$ cat config.mk
export PLATFORM = ihp-sg13g2
export DESIGN_NAME = lock_seq_ctrl
export DESIGN_NICKNAME = d
export VERILOG_FILES = /design/src/rtl/lock_seq_ctrl.sv
export SDC_FILE = /design/constraint.sdc
export NUM_CORES = 1
export LEC_CHECK = 0
export BUFFER_PORTS_ARGS = -buffer_cell sg13g2_buf_2
export CORE_AREA = 18 18 95 174
export CTS_BUF_LIST = sg13g2_buf_4 sg13g2_buf_8
export DETAILED_ROUTE_END_ITERATION = 10
export DIE_AREA = 0 0 113 192
export HOLD_SLACK_MARGIN = 0.06
export PLACE_DENSITY_LB_ADDON = 0.2
export REMOVE_ABC_BUFFERS = 1
export SLEW_MARGIN = 20
export SYNTH_ARGS = -nofsm -noshare
export SYNTH_HDL_FRONTEND = slang
export SYNTH_SLANG_ARGS = --single-unit
$ cat constraint.sdc
create_clock -name clk_i -period 2.1 [get_ports clk_i]
set_clock_uncertainty 0.05 [all_clocks]
set_input_delay 0 -clock clk_i [delete_from_list [all_inputs] [get_ports clk_i]]
set_output_delay 0 -clock clk_i [all_outputs]
set_load 0.05 [all_outputs]
$ cat src/rtl/lock_seq_ctrl.sv
`default_nettype none
// ============================================================================
// Module   : lock_seq_ctrl
// Brief    : Code-lock controller: key entry, pattern check, fail lockout,
//            reprogramming. Optional AUTO_RELOCK_EN adds an OPEN timeout.
// Revision : 1.0 - initial release
// ============================================================================
module lock_seq_ctrl #(
    parameter int SYM_W       = 3,
    parameter int PAT_LEN     = 5,
    parameter int MAX_FAIL    = 3,
    parameter int LOCK_CYCLES = 1000,
    parameter int OPEN_CYCLES = 500
) (
    input  logic                            clk_i,
    input  logic                            rst_i,
    input  logic                            key_vld_i,
    input  logic [SYM_W-1:0]                key_i,
    input  logic                            clr_i,
    input  logic                            lock_i,
    input  logic                            prog_i,
    output logic                            open_o,
    output logic                            alarm_o,
    output logic                            prog_o,
    output logic [$clog2(PAT_LEN+1)-1:0]    entered_o,
    output logic [$clog2(MAX_FAIL+1)-1:0]   fail_o
);

    localparam int EW  = $clog2(PAT_LEN + 1);
    localparam int FW  = $clog2(MAX_FAIL + 1);
    localparam int LCW = (LOCK_CYCLES > 1) ? $clog2(LOCK_CYCLES) : 1;

    // Elaboration-time range checks on the configuration.
    if (MAX_FAIL < 1) begin : g_bad_max_fail
        $error("lock_seq_ctrl: MAX_FAIL must be >= 1");
    end
    if (LOCK_CYCLES < 1) begin : g_bad_lock_cycles
        $error("lock_seq_ctrl: LOCK_CYCLES must be >= 1");
    end
    if (OPEN_CYCLES < 1) begin : g_bad_open_cycles
        $error("lock_seq_ctrl: OPEN_CYCLES must be >= 1");
    end

    typedef enum logic [2:0] {
        ST_LOCKED  = 3'd0,
        ST_CHECK   = 3'd1,
        ST_OPEN    = 3'd2,
        ST_PROGRAM = 3'd3,
        ST_LOCKOUT = 3'd4
    } state_t;

    state_t           state, state_nxt;
    logic [SYM_W-1:0] entry     [PAT_LEN];
    logic [SYM_W-1:0] entry_nxt [PAT_LEN];
    logic [SYM_W-1:0] entry_wr  [PAT_LEN];
    logic [SYM_W-1:0] pattern     [PAT_LEN];
    logic [SYM_W-1:0] pattern_nxt [PAT_LEN];
    logic [EW-1:0]    entered, entered_nxt, entered_inc;
    logic [FW-1:0]    fail_cnt, fail_nxt, fail_inc;
    logic [LCW-1:0]   lock_cnt, lock_cnt_nxt;
    logic             entry_full;
    logic             pattern_match;

`ifdef AUTO_RELOCK_EN
    localparam int OCW = (OPEN_CYCLES > 1) ? $clog2(OPEN_CYCLES) : 1;
    logic [OCW-1:0]   open_cnt, open_cnt_nxt;
`endif

    assign entered_inc = entered + EW'(1);
    assign entry_full  = (entered_inc == EW'(PAT_LEN));
    assign fail_inc    = (fail_cnt == FW'(MAX_FAIL)) ? fail_cnt : fail_cnt + FW'(1);

    // The entry buffer doubles as the program-mode shadow: LOCKED always
    // rewrites every slot before the next CHECK, so leftovers are harmless.
    always_comb begin
        entry_wr = entry;
        for (int i = 0; i < PAT_LEN; i++) begin
            if (entered == EW'(i)) begin
                entry_wr[i] = key_i;
            end
        end
    end

    always_comb begin
        pattern_match = 1'b1;
        for (int j = 0; j < PAT_LEN; j++) begin
            if (entry[j] != pattern[j]) begin
                pattern_match = 1'b0;
            end
        end
    end

    always_ff @(posedge clk_i or negedge rst_i) begin
        if (!rst_i) begin
            state    <= ST_LOCKED;
            entered  <= '0;
            fail_cnt <= '0;
            lock_cnt <= '0;
            for (int i = 0; i < PAT_LEN; i++) begin
                entry[i]   <= '0;
                pattern[i] <= '0;
            end
`ifdef AUTO_RELOCK_EN
            open_cnt <= '0;
`endif
        end else begin
            state    <= state_nxt;
            entered  <= entered_nxt;
            fail_cnt <= fail_nxt;
            lock_cnt <= lock_cnt_nxt;
            entry    <= entry_nxt;
            pattern  <= pattern_nxt;
`ifdef AUTO_RELOCK_EN
            open_cnt <= open_cnt_nxt;
`endif
        end
    end

    always_comb begin
        state_nxt    = state;
        entered_nxt  = entered;
        fail_nxt     = fail_cnt;
        lock_cnt_nxt = lock_cnt;
        entry_nxt    = entry;
        pattern_nxt  = pattern;
`ifdef AUTO_RELOCK_EN
        open_cnt_nxt = open_cnt;
`endif
        case (state)
            ST_LOCKED: begin
                if (clr_i) begin
                    entered_nxt = '0;
                end else if (key_vld_i) begin
                    entry_nxt   = entry_wr;
                    entered_nxt = entered_inc;
                    if (entry_full) begin
                        state_nxt = ST_CHECK;
                    end
                end
            end
            ST_CHECK: begin
                entered_nxt = '0;
                if (pattern_match) begin
                    state_nxt = ST_OPEN;
                    fail_nxt  = '0;
`ifdef AUTO_RELOCK_EN
                    open_cnt_nxt = OCW'(OPEN_CYCLES - 1);
`endif
                end else begin
                    fail_nxt = fail_inc;
                    if (fail_inc == FW'(MAX_FAIL)) begin
                        state_nxt    = ST_LOCKOUT;
                        lock_cnt_nxt = LCW'(LOCK_CYCLES - 1);
                    end else begin
                        state_nxt = ST_LOCKED;
                    end
                end
            end
            ST_OPEN: begin
                if (lock_i) begin
                    state_nxt = ST_LOCKED;
                end else if (prog_i) begin
                    state_nxt   = ST_PROGRAM;
                    entered_nxt = '0;
                end
`ifdef AUTO_RELOCK_EN
                else if (key_vld_i) begin
                    open_cnt_nxt = OCW'(OPEN_CYCLES - 1);
                end else if (open_cnt == '0) begin
                    state_nxt = ST_LOCKED;
                end else begin
                    open_cnt_nxt = open_cnt - OCW'(1);
                end
`endif
            end
            ST_PROGRAM: begin
                if (!prog_i) begin
                    state_nxt   = ST_OPEN;
                    entered_nxt = '0;
`ifdef AUTO_RELOCK_EN
                    open_cnt_nxt = OCW'(OPEN_CYCLES - 1);
`endif
                end else if (clr_i) begin
                    entered_nxt = '0;
                end else if (key_vld_i) begin
                    entry_nxt = entry_wr;
                    if (entry_full) begin
                        pattern_nxt = entry_wr;
                        state_nxt   = ST_OPEN;
                        entered_nxt = '0;
`ifdef AUTO_RELOCK_EN
                        open_cnt_nxt = OCW'(OPEN_CYCLES - 1);
`endif
                    end else begin
                        entered_nxt = entered_inc;
                    end
                end
            end
            ST_LOCKOUT: begin
                if (lock_cnt == '0) begin
                    state_nxt = ST_LOCKED;
                    fail_nxt  = '0;
                end else begin
                    lock_cnt_nxt = lock_cnt - LCW'(1);
                end
            end
            default: begin
                state_nxt   = ST_LOCKED;
                entered_nxt = '0;
            end
        endcase
    end

    assign open_o    = (state == ST_OPEN);
    assign alarm_o   = (state == ST_LOCKOUT);
    assign prog_o    = (state == ST_PROGRAM);
    assign entered_o = entered;
    assign fail_o    = fail_cnt;

endmodule
`default_nettype wire
==> run_results.csv, run 1 <==
group,metric,value,unit
finish,final_nets,294,
critical_path,crit_top_cell,"dlygate4sd3_1",
finish,mostFrequentLayoutCells,"48 x dfrbpq_1, 40 x mux2_1, 20 x nand2_1, 20 x o21ai_1, 17 x buf_2",
die,die_y,192,µm
drt,drt_pass1_iterations,4,
synth,yosysWarnings,1,
critical_path,rrSetupSlack,0.42,ns
sta,rsz0062_at_grt,"false",
sta,fin_setup_tns,0,ns
critical_path,cp-start-kind,"flip-flop",
critical_path,cp_slowest_stage_delay,0.38,ns
critical_path,path_delay_family,"buffers and inverters",
min_path,hp-class,"in -> reg",
drt,ant_nets,0,
sta,drv_fanout,0,
drt,drt_iter0_drc,113,
die,start_util,38.7,%
synth,syn_area,4580,µm²
flow_run,cap_violations,0,
clock_network,cts_root_buffer,"buf_8",
sta,hold_viol,0,
placement,placed_area,4760,µm²
power,power.density,434,nW/µm²
die,floorplan.die.width,113,µm
critical_path,critPathArrivalTime,1.69,ns
finish,drive_gt1_share,11.3,%
die,dieArea,21700,µm²
placement,dp_hpwl,5410,µm
die,coreArea,11800,µm²
grt,grt_first_pass_wirelength,12000,µm
clock_network,clk_pin_slew,0.03,ns
grt,antenna_found_initial,0,
sta,setup_viol,0,
critical_path,end_kind,"flip-flop",
drt,wirelength,7330,µm
finish,antenna_cells,0,
drt,dr_total_vias,1842,
clock_network,clkLatencyLatePin,0.18,ns
sta,drv_slew,0,
sta,max-slew-margin-rel,82.4,%
power,peakVddDrop,2.51,mV
synth,ys_seq_area_share,51.3,%
synth,avgSynthCellArea,18.9,µm²
drt,drc,0,
critical_path,critPathMaxFanout,8,
critical_path,crit_slowest_cell,"dlygate4sd3_1",
placement,portBuffers,16,
clock_network,cts_buffer_depth,2,
outcome,status,"completed",
critical_path,crit_chain,"or2_1 -> nor4_2 -> nand2_1 -> nand4_1 -> dlygate4sd3_1 -> a21oi_1 -> dlygate4sd3_1",
clock_network,cts_resized,0,
critical_path,crit_buf_inv,2,
placement,gp_congestion,0.481,
finish,syn2layout_area_growth,11.6,%
synth,synthFlopType,"dfrbpq_1",
synth,synth_cell_type_count,28,
synth,syn_inst,242,
clock_network,cts-buffers-inserted,9,
clock_network,tritoncts,"built",
die,taps,0,
die,core.rowCount,41,
finish,stdcell_area,5110,µm²
sta,period_needed,1.68,ns
clock_network,htree_levels,3,
drt,via_per_inst,6.51,
sta,fmax,595,MHz
finish,fill_cells,725,
die,num_io_pins,17,
drt,wl_per_cell,25.9,µm
power,p_leak,446,nW
clock_network,cts.sinks,48,
synth,ys_seq_elements,48,
grt,grt_max_degree,9,
grt,grt_pass1_vias,1882,
finish,layout_commonest_cell,"dfrbpq_1",
critical_path,cp.required,2.11,ns
grt,track_usage,5.11,%
grt,overflow,0,
sta,worstMarginPinSlew,0.442,ns
critical_path,critical_path_class,"reg -> reg",
sta,min_period_over_period,80.1,%
-- cell usage after synthesis (2+ instances only) --
library cell | instances | share of area (%)
xor2_1 | 15 | 4.8
nor3_1 | 8 | 1.6
inv_1 | 12 | 1.4
nand3_1 | 7 | 1.4
a21o_1 | 3 | 0.83
or2_1 | 5 | 0.99
nor4_2 | 4 | 1.9
nor2_2 | 2 | 0.48
buf_2 | 2 | 0.40
buf_1 | 4 | 0.63
or3_1 | 2 | 0.55
nand2_1 | 20 | 3.2
nand2b_1 | 6 | 1.2
or4_1 | 2 | 0.63
nor2b_1 | 5 | 0.99
mux2_1 | 40 | 16
buf_4 | 3 | 0.95
nor4_1 | 4 | 0.95
and2_1 | 4 | 0.79
dfrbpq_1 | 48 | 51
nand4_1 | 3 | 0.71
o21ai_1 | 20 | 4.0
a21oi_1 | 12 | 2.4
nor2_1 | 7 | 1.1
-- kinds of logic (layout without fill, tap and decap cells) --
kind of cell / Yosys count / in the layout / synth area share, %
compound gates: 36 / 36 / 7.40
xor+xnor: 15 / 15 / 4.75
buf+inv: 21 / 62 / 3.40
flops: 48 / 48 / 51.3
mux: 40 / 40 / 15.8
simple gates: 82 / 82 / 17.3
-- power by group --
part	switching (mW)	total, mW	internal (mW)
Combinational	0.124	0.266	0.143
Clock	0.223	0.538	0.315
Sequential	0.0554	1.42	1.36
-- tightest hold or removal path, stage by stage --
cell and delay (ns):
buf_2 0.06, nor2_1 0.03, o21ai_1 0.11, a21oi_1 0.06
a21o_1 0.08
-- flip-flops by register name, summed over array words and instances, names as in the netlist --
register,count
entry,15
pattern,15
lock_cnt,10
entered_o,3
state,3
fail_o,2
-- repair_timing --
| item | in CTS | in global routing |
|---|---|---|
| endpoints found under the hold margin | 11 | 0 |
| hold buffers | 9 | 0 |
| setup buffers | 0 | 0 |
-- path summary, 6_finish.rpt --
kind                                     startpoint                  endpoint  cells past startpoint
setup / recovery           entered_o[0]$_DFFE_PN0P_      state[0]$_DFFE_PN0P_                      7
hold reg to reg             pattern[13]$_DFFE_PN0P_   pattern[13]$_DFFE_PN0P_                      2
hold / removal                                clr_i  entered_o[1]$_DFFE_PN0P_                      5
min in group asynchronous                     rst_i      entry[6]$_DFFE_PN0P_                      2
setup reg to reg           entered_o[0]$_DFFE_PN0P_      state[0]$_DFFE_PN0P_                      7
max in group asynchronous                     rst_i     entry[14]$_DFFE_PN0P_                      5
-- final cells by class --
class                           instances  area, µm²  area share (%)
Inverter                               12       65.3            1.28
Sequential cell                        48       2350            46.0
Clock buffer                            9        212            4.15
Timing Repair Buffer                   41        410            8.02
Multi-Input combinational cell        173       2080            40.6
-- metal layers --
metal	vias to the layer above	global-route usage (%)	wire, µm
Metal5	-	0	0
Metal1	972	-	-
Metal4	0	0	55
Metal3	16	7.85	3330
Metal2	854	13.2	3950
-- through the flow --
stage | total power [mW] | std cells | worst slack [ns] | util [%] | hold slack [ns]
5_1_grt | 2.31 | 283 | 0.329 | 43.2 | 0.157
6_report | 2.22 | 283 | 0.419 | 43.2 | 0.148
4_1_cts | 2.24 | 283 | 0.441 | 43.2 | 0.139
3_5_place_dp | 1.69 | 265 | 0.521 | 40.2 | 0.156
2_1_floorplan | 1.61 | 233 | 0.443 | - | 0.0470
3_3_place_gp | 1.69 | 265 | 0.552 | 40.2 | 0.153
(Power assumes the default switching activity.)
==> inputs of run 2 (changes only) <==
==> constraint.sdc (replaced) <==
create_clock -name clk_i -period 1.7 [get_ports clk_i]
set_clock_uncertainty 0.05 [all_clocks]
set_input_delay 0 -clock clk_i [delete_from_list [all_inputs] [get_ports clk_i]]
set_output_delay 0 -clock clk_i [all_outputs]
set_load 0.05 [all_outputs]
==> run_results.csv, run 2 (synthesis gave the netlist of run 1 again) <==
group,metric,value,unit
critical_path,cp.required,1.70,ns
sta,worstMarginPinSlew,0.388,ns
finish,layout_commonest_cell,"dfrbpq_1",
placement,place_inst,267,
power,power.density,528,nW/µm²
power,p_clk_share,23.9,%
die,core.rowCount,41,
clock_network,cts_buffer_depth,2,
drt,wl_metal4,26,µm
drt,dr.max_layer_used,"Metal4",
clock_network,cts-buffers-inserted,9,
power,power,2.76,mW
grt,grt_max_degree,9,
critical_path,r2r_end,"entry[12]$_DFFE_PN0P_",
critical_path,end_kind,"flip-flop",
clock_network,clkLatencyLatePin,0.17,ns
sta,fin_ws,0.237,ns
power,internal_power,2.26,mW
die,die_y,192,µm
finish,fin_cells,298,
placement,placed_area,4770,µm²
finish,stdcell_area,5220,µm²
finish,antenna_cells,0,
grt,overflow,0,
clock_network,clk_pin_slew,0.03,ns
placement,post-place-ws,0.229,ns
sta,hold_viol,0,
grt,grt_first_pass_wirelength,12000,µm
sta,drv_slew,0,
power,power_frac_seq,63.4,%
clock_network,cts_root_buffer,"buf_8",
die,coreArea,11800,µm²
critical_path,timing.rr.start,"entered_o[0]$_DFFE_PN0P_",
finish,reg_top3,"entry x15, pattern x15, lock_cnt x10",
drt,dr_total_vias,1862,
min_path,hold_path.startpoint,"clr_i",
die,start_util,38.7,%
power,peakVddDrop,2.95,mV
grt,track_usage,5.03,%
sta,drv_fanout,0,
clock_network,cts.sinks,48,
drt,drt_iter0_drc,97,
power,switching_share,18.1,%
min_path,hold_depth,5,
drt,wl_per_cell,24.7,µm
sta,min_period_over_period,86.0,%
placement,portBuffers,16,
sta,rsz0062_at_grt,"false",
drt,metal2Wirelength,4060,µm
power,p_leak,440,nW
finish,mostFrequentLayoutCells,"47 x dfrbpq_1, 40 x mux2_1, 31 x buf_1",
sta,fmax,684,MHz
drt,drc,0,
sta,max-slew-margin-rel,84.5,%
min_path,hp-class,"in -> reg",
flow_run,cap_violations,0,
outcome,status,"completed",
finish,final_nets,309,
min_path,min_to,"entered_o[1]$_DFFE_PN0P_",
critical_path,critical_path_class,"reg -> reg",
drt,ant_nets,0,
drt,drt_pass1_iterations,4,
critical_path,critPathMaxFanout,7,
sta,fin_setup_tns,0,ns
grt,antenna_found_initial,0,
die,floorplan.die.width,113,µm
power,p_switching,0.498,mW
sta,setup_viol,0,
placement,dp_hpwl,5320,µm
grt,grt_pass1_vias,1949,
power,combPwrFrac,12.7,%
clock_network,tritoncts,"built",
drt,wirelength,7370,µm
clock_network,htree_levels,3,
critical_path,rrSetupSlack,0.24,ns
sta,period_needed,1.46,ns
critical_path,critPathArrivalTime,1.46,ns
critical_path,cp-start-kind,"flip-flop",
finish,finish.utilization,44.1,%
die,taps,0,
sta,hold-worst-slack,0.158,ns
drt,wl_metal3,3280,µm
die,dieArea,21700,µm²
finish,drive_gt1_share,11.4,%
die,num_io_pins,17,
placement,gp_congestion,0.477,
drt,via_per_inst,6.25,
finish,syn2layout_area_growth,13.9,%
finish,fill_cells,715,
critical_path,ff2ff_path_depth,11,
critical_path,cp-startpoint,"entered_o[0]$_DFFE_PN0P_",
run 2: cell types whose count changed in the layout (fill, tap and decap cells not counted):
cell | before | now
buf_1 | 15 | 31
dfrbpq_1 | 48 | 47
dfrbpq_2 | 0 | 1
dlygate4sd3_1 | 9 | 8
nor2_1 | 7 | 6
nor2_2 | 2 | 3
run 2: power groups by stage:
| stage | combinational, mW | clock (mW) | sequential (mW) |
|---|---|---|---|
| detailed placement | 0.323 | 0 | 1.76 |
| floorplan | 0.205 | 0 | 1.78 |
| CTS | 0.336 | 0.674 | 1.75 |
| global placement | 0.322 | 0 | 1.76 |
| finish | 0.350 | 0.660 | 1.75 |
| global route | 0.383 | 0.712 | 1.76 |
run 2: cell type report:
cell class                      count  area [µm²]  area share (%)
Inverter                           12        65.3            1.25
Clock buffer                        9         212            4.07
Multi-Input combinational cell    173        2080            39.8
Timing Repair Buffer               56         510            9.77
Sequential cell                    48        2350            45.1
run 2: how the worst max path moves through the flow:
stage,end,slack [ns],cells after the start
2_1_floorplan,pattern[0]$_DFFE_PN0P_,0.04,4
3_3_place_gp,lock_cnt[3]$_DFFE_PN0P_,0.27,6
3_5_place_dp,lock_cnt[3]$_DFFE_PN0P_,0.23,6
4_1_cts,state[0]$_DFFE_PN0P_,0.04,7
5_1_grt,entry[14]$_DFFE_PN0P_,0.12,11
6_report,entry[12]$_DFFE_PN0P_,0.24,11
run 2: critical path, stage by stage, from the launching register on:
cell	delay, ns
dfrbpq_2	0.21
or2_1	0.15
buf_1	0.08
buf_1	0.06
buf_1	0.06
buf_1	0.06
buf_1	0.06
buf_1	0.07
buf_1	0.07
nor2_2	0.13
nand2_1	0.16
mux2_1	0.17
run 2: layer usage:
layer | track usage [%] | vias to the layer above
Metal2 | 12.5 | 854
Metal4 | 0 | 0
Metal1 | - | 998
Metal3 | 8.09 | 10
Metal5 | 0 | -
run 2: repair_timing:
item	CTS	global route
setup buffers	0	14
gates resized for setup	0	2
hold buffers	9	0
endpoints found under the hold margin	13	0
endpoints found under the setup margin	0	1
==> inputs of run 3 (changes only) <==
--- a/config.mk
+++ b/config.mk
@@ -6,10 +6,10 @@
 export NUM_CORES = 1
 export LEC_CHECK = 0
 export BUFFER_PORTS_ARGS = -buffer_cell sg13g2_buf_2
-export CORE_AREA = 18 18 95 174
+export CORE_AREA = 18 18 127 130
 export CTS_BUF_LIST = sg13g2_buf_4 sg13g2_buf_8
 export DETAILED_ROUTE_END_ITERATION = 10
-export DIE_AREA = 0 0 113 192
+export DIE_AREA = 0 0 145 148
 export HOLD_SLACK_MARGIN = 0.06
 export PLACE_DENSITY_LB_ADDON = 0.2
 export REMOVE_ABC_BUFFERS = 1
==> run_results.csv, run 3 (synthesis gave the netlist of run 1 again) <==
group,metric,value,unit
placement,gp_congestion,0.470,
grt,track_usage,5.24,%
power,combPwrFrac,13.4,%
clock_network,cts_root_buffer,"buf_4",
critical_path,crit_chain,"or2_1 -> nor4_2 -> nand2_1 -> nand4_1 -> dlygate4sd3_1 -> a21oi_1 -> dlygate4sd3_1",
clock_network,clkLatencyLatePin,0.24,ns
die,coreArea,11900,µm²
drt,via_per_inst,6.44,
sta,hold_viol,0,
clock_network,cts-buffers-inserted,9,
clock_network,cts_buffer_depth,2,
power,peakVddDrop,3.62,mV
sta,drv_fanout,0,
finish,stdcell_area,5080,µm²
placement,portBuffers,16,
finish,reg_top3,"entry x15, pattern x15, lock_cnt x10",
finish,final_nets,300,
clock_network,tritoncts,"built",
min_path,hp-class,"in -> reg",
sta,fin_ws,0.0819,ns
drt,drt_pass1_iterations,4,
die,num_io_pins,17,
drt,drc,0,
die,floorplan.die.width,145,µm
outcome,status,"completed",
die,die_y,148,µm
sta,setup_viol,0,
critical_path,end_kind,"flip-flop",
placement,post-place-ws,0.271,ns
placement,placed_area,4770,µm²
grt,grt_pass1_vias,1986,
sta,drv_slew,0,
sta,hold-worst-slack,0.0907,ns
critical_path,critical_path_class,"reg -> reg",
die,taps,0,
finish,syn2layout_area_growth,10.8,%
drt,ant_nets,0,
power,internal_power,2.05,mW
clock_network,clk_pin_slew,0.05,ns
die,dieArea,21500,µm²
sta,max-slew-margin-rel,84.8,%
power,power,2.52,mW
placement,place_inst,267,
finish,antenna_cells,0,
drt,dr_total_vias,1862,
power,switching_share,18.5,%
sta,worstMarginPinSlew,0.381,ns
finish,fin_cells,289,
drt,wirelength,7630,µm
power,power.density,495,nW/µm²
clock_network,htree_levels,3,
power,p_clk_share,17.4,%
grt,antenna_found_initial,0,
sta,period_needed,1.62,ns
power,p_leak,450,nW
finish,layout_commonest_cell,"dfrbpq_1",
sta,fmax,618,MHz
flow_run,cap_violations,0,
drt,drt_iter0_drc,79,
grt,overflow,0,
die,start_util,38.5,%
finish,finish.utilization,42.7,%
finish,fill_cells,732,
drt,wl_per_cell,26.4,µm
sta,min_period_over_period,95.2,%
critical_path,critPathMaxFanout,8,
critical_path,crit_slowest_cell,"dlygate4sd3_1",
critical_path,crit_top_cell,"dlygate4sd3_1",
finish,mostFrequentLayoutCells,"47 x dfrbpq_1, 40 x mux2_1, 21 x buf_1",
power,power_frac_seq,69.1,%
placement,dp_hpwl,5660,µm
power,p_switching,0.466,mW
finish,drive_gt1_share,11.4,%
critical_path,critPathArrivalTime,1.69,ns
critical_path,cp_slowest_stage_delay,0.38,ns
sta,fin_setup_tns,0,ns
sta,rsz0062_at_grt,"false",
clock_network,cts.sinks,48,
critical_path,cp.required,1.77,ns
grt,grt_max_degree,9,
die,core.rowCount,29,
grt,grt_first_pass_wirelength,12500,µm
critical_path,cp-start-kind,"flip-flop",
-- run 3: layout make-up --
| class | count | area [µm²] | share of cell area, % |
|---|---|---|---|
| multi-input cells | 173 | 2080 | 40.9 |
| flip-flops and latches | 48 | 2350 | 46.3 |
| inverters | 12 | 65.3 | 1.29 |
| repair buffers | 47 | 454 | 8.93 |
| clock buffers | 9 | 131 | 2.57 |
-- run 3: worst paths after layout --
path	start	to	slack, ns	cells after the start
hold reg to reg	pattern[13]$_DFFE_PN0P_	pattern[13]$_DFFE_PN0P_	0.25	2
max in group asynchronous	rst_i	pattern[8]$_DFFE_PN0P_	0.82	4
setup reg to reg	entered_o[0]$_DFFE_PN0P_	state[0]$_DFFE_PN0P_	0.08	7
hold / removal	clr_i	entered_o[1]$_DFFE_PN0P_	0.09	5
setup / recovery	entered_o[0]$_DFFE_PN0P_	state[0]$_DFFE_PN0P_	0.08	7
min in group asynchronous	rst_i	state[0]$_DFFE_PN0P_	0.31	2
-- run 3: power groups by stage --
stage               Clock (mW)  Combinational (mW)  Sequential (mW)
finish                   0.439               0.338             1.74
global route             0.500               0.373             1.75
CTS                      0.458               0.341             1.74
detailed placement           0               0.328             1.76
global placement             0               0.329             1.76
floorplan                    0               0.205             1.78
-- run 3: what timing repair did --
item,CTS,global route
hold buffers,9,0
hold endpoints to repair,15,0
setup buffers,0,4
gates resized for setup,0,1
setup endpoints to repair,0,1
-- run 3: routing by layer --
metal	part of all wire, %	GRT usage [%]	wire (µm)	vias to the layer above
Metal1	-	-	-	980
Metal2	53	13.4	4060	848
Metal3	44	8.11	3370	34
Metal4	2.6	0.220	197	0
Metal5	0	0	0	-
-- run 3: critical path, delay by kind of cell (launching register included) --
family          cells  cell delay (ns)
buf+inv             2             0.75
simple gates        4             0.43
flops               1             0.22
compound gates      1             0.05
